$ cat src/rtl/simple_bus_xbar.sv
// simple_bus_xbar: fixed-priority host arbitration, base/mask address decode,
// request forwarding to devices and one-cycle-later response routing back to
// the originating host. Unmapped accesses get a locally generated error response.
module simple_bus_xbar #(
    parameter int NrDevices    = 1,
    parameter int NrHosts      = 1,
    parameter int DataWidth    = 32,
    parameter int AddressWidth = 32
) (
    input  logic                      clk_i,
    input  logic                      rst_ni,

    input  logic [NrHosts-1:0]        host_req_i,
    output logic [NrHosts-1:0]        host_gnt_o,
    input  logic [AddressWidth-1:0]   host_addr_i  [NrHosts],
    input  logic [NrHosts-1:0]        host_we_i,
    input  logic [DataWidth/8-1:0]    host_be_i    [NrHosts],
    input  logic [DataWidth-1:0]      host_wdata_i [NrHosts],
    output logic [NrHosts-1:0]        host_rvalid_o,
    output logic [DataWidth-1:0]      host_rdata_o [NrHosts],
    output logic [NrHosts-1:0]        host_err_o,

    output logic [NrDevices-1:0]      device_req_o,
    output logic [AddressWidth-1:0]   device_addr_o  [NrDevices],
    output logic [NrDevices-1:0]      device_we_o,
    output logic [DataWidth/8-1:0]    device_be_o    [NrDevices],
    output logic [DataWidth-1:0]      device_wdata_o [NrDevices],
    input  logic [NrDevices-1:0]      device_rvalid_i,
    input  logic [DataWidth-1:0]      device_rdata_i [NrDevices],
    input  logic [NrDevices-1:0]      device_err_i,

    input  logic [AddressWidth-1:0]   cfg_device_addr_base [NrDevices],
    input  logic [AddressWidth-1:0]   cfg_device_addr_mask [NrDevices]
);

    localparam int HostIdxW = (NrHosts > 1) ? $clog2(NrHosts) : 1;
    localparam int DevIdxW  = (NrDevices > 1) ? $clog2(NrDevices) : 1;

    logic                    any_req;
    logic [HostIdxW-1:0]     win_idx;
    logic [AddressWidth-1:0] fwd_addr;
    logic                    fwd_we;
    logic [DataWidth/8-1:0]  fwd_be;
    logic [DataWidth-1:0]    fwd_wdata;

    logic                    dev_hit;
    logic [DevIdxW-1:0]      dev_idx;

    logic [HostIdxW-1:0]     host_q, host_d;
    logic [DevIdxW-1:0]      dev_q, dev_d;
    logic                    miss_q, miss_d;

    // Lowest-index requester wins; its fields are forwarded (host 0 when idle).
    always_comb begin
        any_req    = 1'b0;
        win_idx    = '0;
        host_gnt_o = '0;
        fwd_addr   = host_addr_i[0];
        fwd_we     = host_we_i[0];
        fwd_be     = host_be_i[0];
        fwd_wdata  = host_wdata_i[0];
        for (int h = 0; h < NrHosts; h++) begin
            if (host_req_i[h] && !any_req) begin
                any_req       = 1'b1;
                win_idx       = HostIdxW'(h);
                host_gnt_o[h] = 1'b1;
                fwd_addr      = host_addr_i[h];
                fwd_we        = host_we_i[h];
                fwd_be        = host_be_i[h];
                fwd_wdata     = host_wdata_i[h];
            end
        end
    end

    // Address decode against base/mask; lowest matching device wins on overlap.
    always_comb begin
        dev_hit = 1'b0;
        dev_idx = '0;
        for (int d = 0; d < NrDevices; d++) begin
            if (!dev_hit && ((fwd_addr & cfg_device_addr_mask[d]) == cfg_device_addr_base[d])) begin
                dev_hit = 1'b1;
                dev_idx = DevIdxW'(d);
            end
        end
    end

    // Drive the request to the matched device only; payload goes to every port.
    always_comb begin
        device_req_o = '0;
        device_we_o  = '0;
        for (int d = 0; d < NrDevices; d++) begin
            device_req_o[d]   = any_req && dev_hit && (dev_idx == DevIdxW'(d));
            device_addr_o[d]  = fwd_addr;
            device_we_o[d]    = fwd_we;
            device_be_o[d]    = fwd_be;
            device_wdata_o[d] = fwd_wdata;
        end
    end

    // Capture who asked and where it went on every granted cycle; a miss lasts one cycle.
    always_comb begin
        host_d = host_q;
        dev_d  = dev_q;
        miss_d = 1'b0;
        if (any_req) begin
            host_d = win_idx;
            dev_d  = dev_idx;
            miss_d = !dev_hit;
        end
    end

    // Response tracking registers.
    always_ff @(posedge clk_i or negedge rst_ni) begin
        if (!rst_ni) begin
            host_q <= '0;
            dev_q  <= '0;
            miss_q <= 1'b0;
        end else begin
            host_q <= host_d;
            dev_q  <= dev_d;
            miss_q <= miss_d;
        end
    end

    // Route the device response (or the local miss error) back to the recorded host.
    always_comb begin
        host_rvalid_o = '0;
        host_err_o    = '0;
        for (int h = 0; h < NrHosts; h++) begin
            host_rdata_o[h] = '0;
            if (host_q == HostIdxW'(h)) begin
                if (miss_q) begin
                    host_rvalid_o[h] = 1'b1;
                    host_err_o[h]    = 1'b1;
                end else begin
                    for (int d = 0; d < NrDevices; d++) begin
                        if ((dev_q == DevIdxW'(d)) && device_rvalid_i[d]) begin
                            host_rvalid_o[h] = 1'b1;
                            host_rdata_o[h]  = device_rdata_i[d];
                            host_err_o[h]    = device_err_i[d];
                        end
                    end
                end
            end
        end
    end

endmodule

$ cat config.mk
export PLATFORM = asap7
export DESIGN_NAME = simple_bus_xbar
export DESIGN_NICKNAME = d
export VERILOG_FILES = /design/src/rtl/simple_bus_xbar.sv
export SDC_FILE = /design/constraint.sdc
export NUM_CORES = 1
export LEC_CHECK = 0
export BUFFER_PORTS_ARGS = -buffer_cell BUFx2_ASAP7_75t_R
export CORE_MARGIN = 2
export CORE_UTILIZATION = 27
export CORNER = TC
export CTS_CLUSTER_SIZE = 28
export DETAILED_ROUTE_END_ITERATION = 6
export PLACE_DENSITY_LB_ADDON = 0.2
export SETUP_SLACK_MARGIN = 5.0
export SYNTH_ARGS = -nofsm -noshare
export SYNTH_HDL_FRONTEND = slang
export SYNTH_SLANG_ARGS = --single-unit
$ cat constraint.sdc
# times in ps, capacitances in fF
create_clock -name clk_i -period 190 [get_ports clk_i]
set_input_delay 28.5 -clock clk_i [delete_from_list [all_inputs] [get_ports clk_i]]
set_output_delay 28.5 -clock clk_i [all_outputs]
set_load 5 [all_outputs]
==> reports/results.ini, run 1 <==
[final_layout]
largest_registers_in_the_final_layout = miss_q (1)
reg_with_most_ffs = miss_q
largest_reg_flops = 1
n_fill_cell = 388
antenna_cells_inserted = 0
drive_gt1_frac = 0.8293
num-nets-final = 506
area_growth_syn_to_layout_pct = 86.14

[grt]
grt_util_all_layers = 0.05999
grt_pass1_wl_um = 1186
global_route.overflow_total = 0
grt_pass1_vias = 2188
pin_count_of_the_biggest_net_entering_global_routing = 18

[logic_synthesis]
synth_area_um2 = 19.67
sequential_cell_area_fraction_in_the_yosys_report = 0.01927
cell_types_occupying_the_most_area_after_synthesis = BUFx2, XNOR2x2, AND3x1
synth.largest_area_cell = BUFx2
postSynthAreaPerCell_um2 = 0.09933
synthesis.instances = 198
synthesized_nets = 368
synth_top_cell_area_share = 0.2817
synthesis.yosys.warnings = 1
synth_seq_cells = 1
synth_cell_types = 20

[worst_setup_path]
crit_required_ps = 162
cp_data_arrival_time_ps = 209
critPathMaxFanout = 2
capturing_element_type_of_the_critical_path = primary output
worstSetupStartpoint = host_addr_i[31]
timing.critical_path.from_type = primary input
timing.setup.critical_path_class = primary input to primary output

[sta]
worst_slew_pin_slew_ps = 47.63
max_slew_margin = 0.8512
hold_viol_final = 0
final_worst_slack_ps = -47.55
grt_setup_unrepaired = yes
report.final.setup_viol = 18
min_period_over_period = 1.250
timing.final.crit_period_ps = 237.6
timing.final.max_slew_violations = 0
max_freq_ghz = 4.210

[floorplan]
floorplan.die.width_um = 12.53
initial_utilization = 0.2772
die-area_um2 = 157.1
design.portCount = 275
floorplan.die.height_um = 12.53
core_um2 = 70.96
rows = 31

[worst_hold_path]
holdCritPathClass = primary input to asynchronous set/reset pin

[detailed_routing]
drt_pre_antenna_iters = 4
drc_errors = 0
total_routed_wirelength_um = 879
m3_length_um = 276
detail_route.iter0.violations = 19
antenna_violating_nets_remaining = 0
wirelength_m2_um = 245
detailroute.wirelength.m4_um = 212
post_drt_via_cell_ratio = 5.427
num_vias = 2149
wl_per_cell_um = 2.220

[place]
detailedPlacementHpwl_um = 805.2
gp_routability_congestion = 0.5309
place_worst_setup_slack_ps = -63.06
number_of_input_and_output_port_buffers_inserted = 200

[power]
leak_pwr_nw = 35.54
ir_worst_vdd_v = 0.0009476
post-layout-total-power_mw = 0.2169
powerDensity_nw_per_um2 = 5926

[outcome]
status = finished with violations
failed_checks = negative setup slack

[clock_tree]
clk_transition_reported_paths_ps = 0.4

[flow_run]
max_capacitance_violation_count = 0

==> power breakdown <==
group	leakage (nW)	internal, mW	switching [mW]
combinational	35.4	0.121	0.0897
clock	0	0	0
sequential	0.180	0.00532	0.000482
==> through the flow <==
stage / hold WS (ps) / TNS, ps / cell area (um2) / util / instances
final: 19.84 / -144.7 / 36.61 / 0.5159 / 396
after global routing: 20.33 / -225.5 / 36.61 / 0.5159 / 396
after CTS: 20.24 / -72.24 / 34.29 / 0.4833 / 393
after detailed placement: 20.18 / -93.03 / 32.03 / 0.4514 / 392
after global placement: 19.91 / -91.95 / 32.03 / 0.4514 / 392
after floorplan: 7.337 / -14.83 / 20.37 / - / 198
==> synthesized netlist by cell type <==
| cell | count |
|---|---|
| XNOR2x2 | 28 |
| OA31x2 | 1 |
| AND2x4 | 3 |
| AND3x1 | 32 |
| AND5x1 | 1 |
| AND5x2 | 1 |
| NAND2x1 | 24 |
| AND4x2 | 1 |
| AO21x1 | 1 |
| NOR2x1 | 3 |
| XNOR2x1 | 4 |
| XOR2x2 | 2 |
| OR4x1 | 8 |
| AND2x2 | 6 |
| OR2x2 | 2 |
| DFFASRHQNx1 | 1 |
| BUFx2 | 76 |
| TIEHIx1 | 1 |
| AND4x1 | 2 |
| INVx1 | 1 |
==> cell type report <==
cell class	instances	area, um2	area share
Sequential cell	1	0.3791	0.01035
Timing Repair Buffer	212	19.27	0.5265
Multi-Input combinational cell	119	15.06	0.4114
Inverter	1	0.04374	0.001195
Tie cell	1	0.04374	0.001195
Tap cell	62	1.808	0.04938
==> layout by cell type, fill, tap and decap left out, drive strengths merged <==
cell type  count
AND5           2
OR4            8
BUF          212
OR2            2
XOR2           2
AND2           9
AND4           3
NAND2         24
DFFASRHQN      1
AND3          32
INV            1
AO21           1
XNOR2         32
NOR2           3
OA31           1
TIEHI          1
==> logic make-up after synthesis <==
kind of cell	share of synthesized area
flops	0.01927
compound gates	0.01557
simple gates	0.3988
other cells	0.002224
xor+xnor	0.2802
buf+inv	0.2839
==> worst max path at each step <==
stage / end / slack, ps / depth (start not counted)
3_5_place_dp: device_req_o / -63 / 7
2_1_floorplan: device_req_o / -15 / 5
4_1_cts: device_req_o / -54 / 7
6_report: device_req_o / -48 / 7
5_1_grt: device_req_o / -51 / 7
3_3_place_gp: device_req_o / -63 / 7
==> worst max-delay path, stage by stage <==
cell and delay [ps]:
BUFx2 18, AND2x4 20, XOR2x2 26, OR4x1 39, NOR2x1 14, AND5x2 42, BUFx6f 20
==> routing by layer <==
layer	vias to the layer above	global-route usage	part of all wire
M7	-	0	0
M6	0	0.003206	0.0034
M5	10	0.04438	0.16
M4	143	0.06914	0.24
M3	249	0.09007	0.31
M2	903	0.09920	0.28
M1	844	-	-
==> repair_timing <==
| item | CTS | global route |
|---|---|---|
| gates resized for setup | 81 | 82 |
| endpoints found under the setup margin | 3 | 34 |
| hold buffers | 0 | 0 |
| setup buffers | 0 | 1 |
| hold endpoints to repair | 0 | 0 |
| pin swaps | 36 | 45 |
| gates cloned | 1 | 2 |
Note: power is estimated with default switching activity, not from simulation.
==> run 2: changes to the inputs <==
--- a/config.mk
+++ b/config.mk
@@ -6,12 +6,14 @@
 export NUM_CORES = 1
 export LEC_CHECK = 0
 export BUFFER_PORTS_ARGS = -buffer_cell BUFx2_ASAP7_75t_R
+export CORE_ASPECT_RATIO = 0.75
 export CORE_MARGIN = 2
 export CORE_UTILIZATION = 27
 export CORNER = TC
 export CTS_CLUSTER_SIZE = 28
 export DETAILED_ROUTE_END_ITERATION = 6
 export PLACE_DENSITY_LB_ADDON = 0.2
+export REMOVE_ABC_BUFFERS = 1
 export SETUP_SLACK_MARGIN = 5.0
 export SYNTH_ARGS = -nofsm -noshare
 export SYNTH_HDL_FRONTEND = slang
==> run 2 against run 1 <==
The flow still finishes with violations (negative setup slack). Sequential power is 5.5% lower. Total power is 1.4% lower. Cell area is 2.4% lower. Utilization rose by 0.47 points. Sequential share of layout area hardly changed. Global-route usage grew 1.6 points. Critical path type unchanged.
==> reports/results.ini, run 2 (synthesized netlist as in run 1, its figures left out) <==
[final_layout]
utilization_of_the_core_after_routing = 0.5206  ; was 0.5159
mostFrequentLayoutCell = BUFx2  ; unchanged
drive_gt1_frac = 0.8006  ; was 0.8293
reg_with_most_ffs = miss_q  ; unchanged
largest_registers_in_the_final_layout = miss_q (1)  ; unchanged
area_growth_syn_to_layout_pct = 81.62  ; was 86.14%
finalInstanceArea_um2 = 35.72  ; was 36.61 um2
largest_reg_flops = 1  ; unchanged
final_cell_mix = BUFx2, BUFx3, AND3x1, XNOR2x2  ; was BUFx2, BUFx3, AND3x1, XNOR2x2, BUFx6f
num-nets-final = 508  ; was 506
antenna_cells_inserted = 0  ; unchanged

[worst_setup_path]
timing.critical_path.from_type = primary input  ; unchanged
critPathMaxFanout = 2  ; unchanged
critical_path.slowest_cell = OR4x1  ; was AND5x2
cp_data_arrival_time_ps = 209  ; about the same
worst-path-stages = 7  ; unchanged
crit_path_cell_trace = BUFx3 -> NAND2x1 -> XNOR2x2 -> OR4x1 -> NOR2x1 -> AND5x2 -> BUFx6f  ; was BUFx2 -> AND2x4 -> XOR2x2 -> OR4x1 -> NOR2x1 -> AND5x2 -> BUFx6f
crit_required_ps = 162  ; about the same
crit_family = simple AND/OR/NAND/NOR gates  ; unchanged
timing.critical_path.buf_inv = 2  ; unchanged
capturing_element_type_of_the_critical_path = primary output  ; unchanged
largest_stage_delay_worst_path_ps = 42  ; about the same
timing.setup.critical_path_class = primary input to primary output  ; unchanged

[sta]
max_slew_margin = 0.8926  ; was 0.8512
report.final.setup_viol = 2  ; was 18
worst_slew_pin_slew_ps = 34.36  ; was 47.63 ps
timing.final.max_slew_violations = 0  ; unchanged
min_period_over_period = 1.252  ; was 1.250
timing.setup.tns_ps = -82.55  ; was -144.7 ps
grt_setup_unrepaired = yes  ; unchanged
max_freq_ghz = 4.205  ; was 4.210 GHz
timing.final.crit_period_ps = 237.8  ; was 237.6 ps
hold_viol_final = 0  ; unchanged
final_worst_slack_ps = -47.84  ; was -47.55 ps

[floorplan]
die-area_um2 = 157.8  ; was 157.1 um2
floorplan.die.width_um = 13.86  ; was 12.53 um
initial_utilization = 0.2867  ; was 0.2772
rows = 26  ; was 31
floorplan.die.height_um = 11.39  ; was 12.53 um
core_um2 = 68.61  ; was 70.96 um2
design.portCount = 275  ; unchanged

[flow_run]
max_capacitance_violation_count = 0  ; unchanged

[detailed_routing]
detail_route.iter0.violations = 43  ; was 19
post_drt_via_cell_ratio = 5.887  ; was 5.427
drc_errors = 0  ; unchanged
drt_pre_antenna_iters = 3  ; was 4
wl_per_cell_um = 2.789  ; was 2.220 um
num_vias = 2284  ; was 2149
total_routed_wirelength_um = 1082  ; was 879 um
antenna_violating_nets_remaining = 0  ; unchanged

[grt]
grt_pass1_wl_um = 1459  ; was 1186 um
grt_pass1_vias = 2339  ; was 2188
global_route.overflow_total = 0  ; unchanged
pin_count_of_the_biggest_net_entering_global_routing = 17  ; was 18
grt_util_all_layers = 0.07620  ; was 0.05999

[power]
leak_pwr_nw = 34.86  ; was 35.54 nW
powerDensity_nw_per_um2 = 5987  ; was 5926 nW/um2
ir_worst_vdd_v = 0.001157  ; was 0.0009476 V

[worst_hold_path]
holdCritPathClass = primary input to asynchronous set/reset pin  ; unchanged

[place]
placement.cell_area_um2 = 31.27  ; was 32.03 um2
detailedPlacementHpwl_um = 974.3  ; was 805.2 um
number_of_input_and_output_port_buffers_inserted = 200  ; unchanged
gp_routability_congestion = 0.5563  ; was 0.5309

[clock_tree]
clk_transition_reported_paths_ps = 0.3  ; was 0.4 ps
hold_buffers = 0  ; unchanged

[outcome]
status = finished with violations  ; unchanged
failed_checks = negative setup slack  ; unchanged

==> run 2: cell count changes in the layout (fill, tap and decap cells not counted) <==
cell and delta:
AND2x2 +1, NAND2x1 +10, BUFx6f -6, BUFx2 +3, BUFx12f +1, BUFx3 +1
AND2x4 -1, NAND2x2 -10, BUFx4f +3
==> run 2: metal layers <==
metal | share of wire | global-route usage | wire length [um]
M2 | 0.30 | 0.1263 | 327
M3 | 0.24 | 0.08756 | 263
M4 | 0.26 | 0.1060 | 284
M5 | 0.14 | 0.04748 | 155
M6 | 0.046 | 0.03770 | 50
M7 | 0 | 0 | 0
==> run 2: cell type report <==
type                       instances  area (um2)
tap                               52       1.516
sequential                         1      0.3791
tie                                1     0.04374
fill                             363       32.89
inverter                           1     0.04374
multi-input combinational        119       14.42
timing repair buffer             214       19.32
==> run 2: metrics by stage <==
stage / power [mW] / cells / worst slack [ps] / hold WS, ps
floorplan: 0.07824 / 122 / -43.36 / 7.337
global placement: 0.1865 / 384 / -71.30 / 19.77
detailed placement: 0.1870 / 384 / -72.13 / 19.78
CTS: 0.2121 / 386 / -47.71 / 19.78
global route: 0.2213 / 388 / -54.13 / 19.98
finish: 0.2139 / 388 / -47.84 / 19.53
==> run 2: power by group <==
part / internal, mW / total (mW) / switching [mW] / leakage (nW)
Combinational: 0.120 / 0.208 / 0.0883 / 34.7
Sequential: 0.00532 / 0.00548 / 0.000160 / 0.180
Clock: 0 / 0 / 0 / 0
==> run 2: worst max-delay path by stage <==
stage	endpoint	slack (ps)	from
floorplan	host_err_o	-43	miss_q
global placement	device_req_o	-71	host_addr_i[29]
detailed placement	device_req_o	-72	host_addr_i[24]
CTS	device_req_o	-48	cfg_device_addr_mask[24]
global route	device_req_o	-54	host_addr_i[18]
finish	device_req_o	-48	cfg_device_addr_mask[18]
==> run 2: what timing repair did <==
item	in CTS	in global routing
endpoints found under the setup margin	27	34
gates resized for setup	147	5
pin swaps	80	4
setup buffers	0	1
endpoints found under the hold margin	0	0
cloned	2	1
==> run 3: changes to the inputs <==
==> constraint.sdc (replaced) <==
# times in ps, capacitances in fF
create_clock -name clk_i -period 190 [get_ports clk_i]
set_input_delay 9.5 -clock clk_i [delete_from_list [all_inputs] [get_ports clk_i]]
set_output_delay 9.5 -clock clk_i [all_outputs]
set_load 5 [all_outputs]
==> run 3 against run 2 <==
The run still ends with negative setup slack unresolved. Cell area is 5.0% lower. Sequential share of layout area grew 0.056 points. Cell count decreased by 2.8%. Setup slack improved by 39 ps. Worst hold slack got worse by 19 ps. Critical endpoint unchanged.
==> reports/results.ini, run 3 (synthesized netlist as in run 1, its figures left out) <==
[place]
numPlacedInstances = 377  ; was 384
number_of_input_and_output_port_buffers_inserted = 200  ; unchanged
detailedPlacementHpwl_um = 967.9  ; was 974.3 um
gp_routability_congestion = 0.5576  ; was 0.5563
place_worst_setup_slack_ps = -34.00  ; was -72.13 ps

[sta]
timing.final.max_slew_violations = 0  ; unchanged
report.final.setup_viol = 2  ; unchanged
timing.setup.tns_ps = -9.080  ; was -82.55 ps
min_period_over_period = 1.045  ; was 1.252
max_slew_margin = 0.6580  ; was 0.8926
hold_viol_final = 0  ; unchanged
max_freq_ghz = 5.038  ; was 4.205 GHz
final_worst_slack_ps = -8.509  ; was -47.84 ps
grt_setup_unrepaired = yes  ; unchanged
timing.final.crit_period_ps = 198.5  ; was 237.8 ps
worst_slew_pin_slew_ps = 109.5  ; was 34.36 ps
hold_ws_ps = 0.5770  ; was 19.53 ps

[power]
post-layout-total-power_mw = 0.2025  ; was 0.2139 mW
ir_worst_vdd_v = 0.001193  ; was 0.001157 V
leak_pwr_nw = 31.21  ; was 34.86 nW
powerDensity_nw_per_um2 = 5970  ; was 5987 nW/um2

[floorplan]
floorplan.die.height_um = 11.39  ; unchanged
floorplan.die.width_um = 13.86  ; unchanged
rows = 26  ; unchanged
die-area_um2 = 157.8  ; unchanged
design.portCount = 275  ; unchanged
core_um2 = 68.61  ; unchanged
initial_utilization = 0.2867  ; unchanged

[clock_tree]
post-cts-setup-buffers = 0  ; unchanged
clk_transition_reported_paths_ps = 0.3  ; about the same

[worst_setup_path]
critPathMaxFanout = 2  ; unchanged
capturing_element_type_of_the_critical_path = primary output  ; unchanged
cp_data_arrival_time_ps = 189  ; was 209 ps
timing.critical_path.from_type = primary input  ; unchanged
timing.setup.critical_path_class = primary input to primary output  ; unchanged
critical_path.slowest_cell = OR4x1  ; unchanged
crit_path_cell_trace = BUFx12f -> NAND2x2 -> XNOR2x2 -> OR4x1 -> NOR2x1 -> AND5x2 -> BUFx6f  ; was BUFx3 -> NAND2x1 -> XNOR2x2 -> OR4x1 -> NOR2x1 -> AND5x2 -> BUFx6f
largest_stage_delay_worst_path_ps = 46  ; was 42 ps
crit_required_ps = 181  ; was 162 ps

[final_layout]
antenna_cells_inserted = 0  ; unchanged
reg_with_most_ffs = miss_q  ; unchanged
final-instance-count-excl-fill = 377  ; was 388
mostFrequentLayoutCell = BUFx2  ; unchanged
num-nets-final = 497  ; was 508
drive_gt1_frac = 0.8031  ; was 0.8006
final_cell_mix = BUFx2, AND3x1, XNOR2x2, BUFx6f, BUFx4f  ; was BUFx2, BUFx3, AND3x1, XNOR2x2
n_fill_cell = 362  ; was 363
area_growth_syn_to_layout_pct = 72.50  ; was 81.62%
largest_registers_in_the_final_layout = miss_q (1)  ; unchanged
largest_reg_flops = 1  ; unchanged

[grt]
grt.busiest_layer = M2  ; unchanged
grt_pass1_vias = 2203  ; was 2339
grt_pass1_wl_um = 1417  ; was 1459 um
global_route.usage.m3 = 0.08241  ; was 0.08756
pin_count_of_the_biggest_net_entering_global_routing = 35  ; was 17
grt_util_m2 = 0.1191  ; was 0.1263
global_route.usage.m4 = 0.1119  ; was 0.1060
global_route.overflow_total = 0  ; unchanged
grt_util_all_layers = 0.07439  ; was 0.07620

[detailed_routing]
wl_per_cell_um = 2.806  ; was 2.789 um
detail_route.iter0.violations = 49  ; was 43
drc_errors = 0  ; unchanged
post_drt_via_cell_ratio = 5.934  ; was 5.887
m3_length_um = 247  ; was 263 um
detailroute.wirelength.m4_um = 298  ; was 284 um
wirelength_m2_um = 307  ; was 327 um
num_vias = 2237  ; was 2284
drt_pre_antenna_iters = 2  ; was 3
total_routed_wirelength_um = 1058  ; was 1082 um
antenna_violating_nets_remaining = 0  ; unchanged

[worst_hold_path]
holdCritPathClass = primary input to asynchronous set/reset pin  ; unchanged

[outcome]
status = finished with violations  ; unchanged
failed_checks = negative setup slack  ; unchanged

[flow_run]
max_capacitance_violation_count = 0  ; unchanged

==> run 3: cell types whose count changed in the layout (fill, tap and decap cells not counted), sizes merged <==
cell  before  now
BUF      214  203
==> run 3: per-layer routing <==
metal / up-vias / part of all wire
M1: 828 / -
M2: 931 / 0.29
M3: 271 / 0.23
M4: 149 / 0.28
M5: 50 / 0.15
M6: 8 / 0.047
M7: - / 0
==> run 3: worst max-delay path by stage <==
stage                                        start           end  slack [ps]  cells past startpoint
final                     cfg_device_addr_mask[10]  device_req_o          -9                      7
after global routing      cfg_device_addr_mask[20]  device_req_o         -14                      7
after CTS                 cfg_device_addr_mask[10]  device_req_o          -9                      7
after detailed placement           host_addr_i[14]  device_req_o         -34                      7
after global placement             host_addr_i[29]  device_req_o         -33                      7
after floorplan                             miss_q    host_err_o         -24                      2
==> run 3: area by class of cell <==
cell class                 instances  area, um2  share of cell area
inverter                           1    0.04374            0.001289
multi-input combinational        119      14.59              0.4302
sequential                         1     0.3791             0.01117
tap                               52      1.516             0.04469
tie                                1    0.04374            0.001289
timing repair buffer             203      17.35              0.5114
==> run 3: report_power, final <==
group	total [mW]	internal [mW]	switching, mW
clock network	0	0	0
logic	0.197	0.110	0.0868
registers	0.00557	0.00532	0.000252
total	0.203	0.115	0.0870
==> run 3: critical path, delay by kind of cell <==
kind	cells	cell delay [ps]
and+or+nand+nor	4	110
xor gates and xnor gates	1	34
buffers and inverters	2	33
==> run 3: per-stage QoR <==
| step | utilization | area (um2) |
|---|---|---|
| after floorplan | - | 14.13 |
| after global placement | 0.4452 | 30.55 |
| after detailed placement | 0.4452 | 30.55 |
| after CTS | 0.4932 | 33.84 |
| after global routing | 0.4945 | 33.93 |
| final | 0.4945 | 33.93 |
==> run 3: repair_timing <==
action / 4_1_cts / 5_1_grt
hold buffers: 0 / 0
gates resized for setup: 120 / 2
pin swaps: 61 / 5
gates cloned: 0 / 0
endpoints found under the hold margin: 0 / 0
endpoints found under the setup margin: 2 / 2
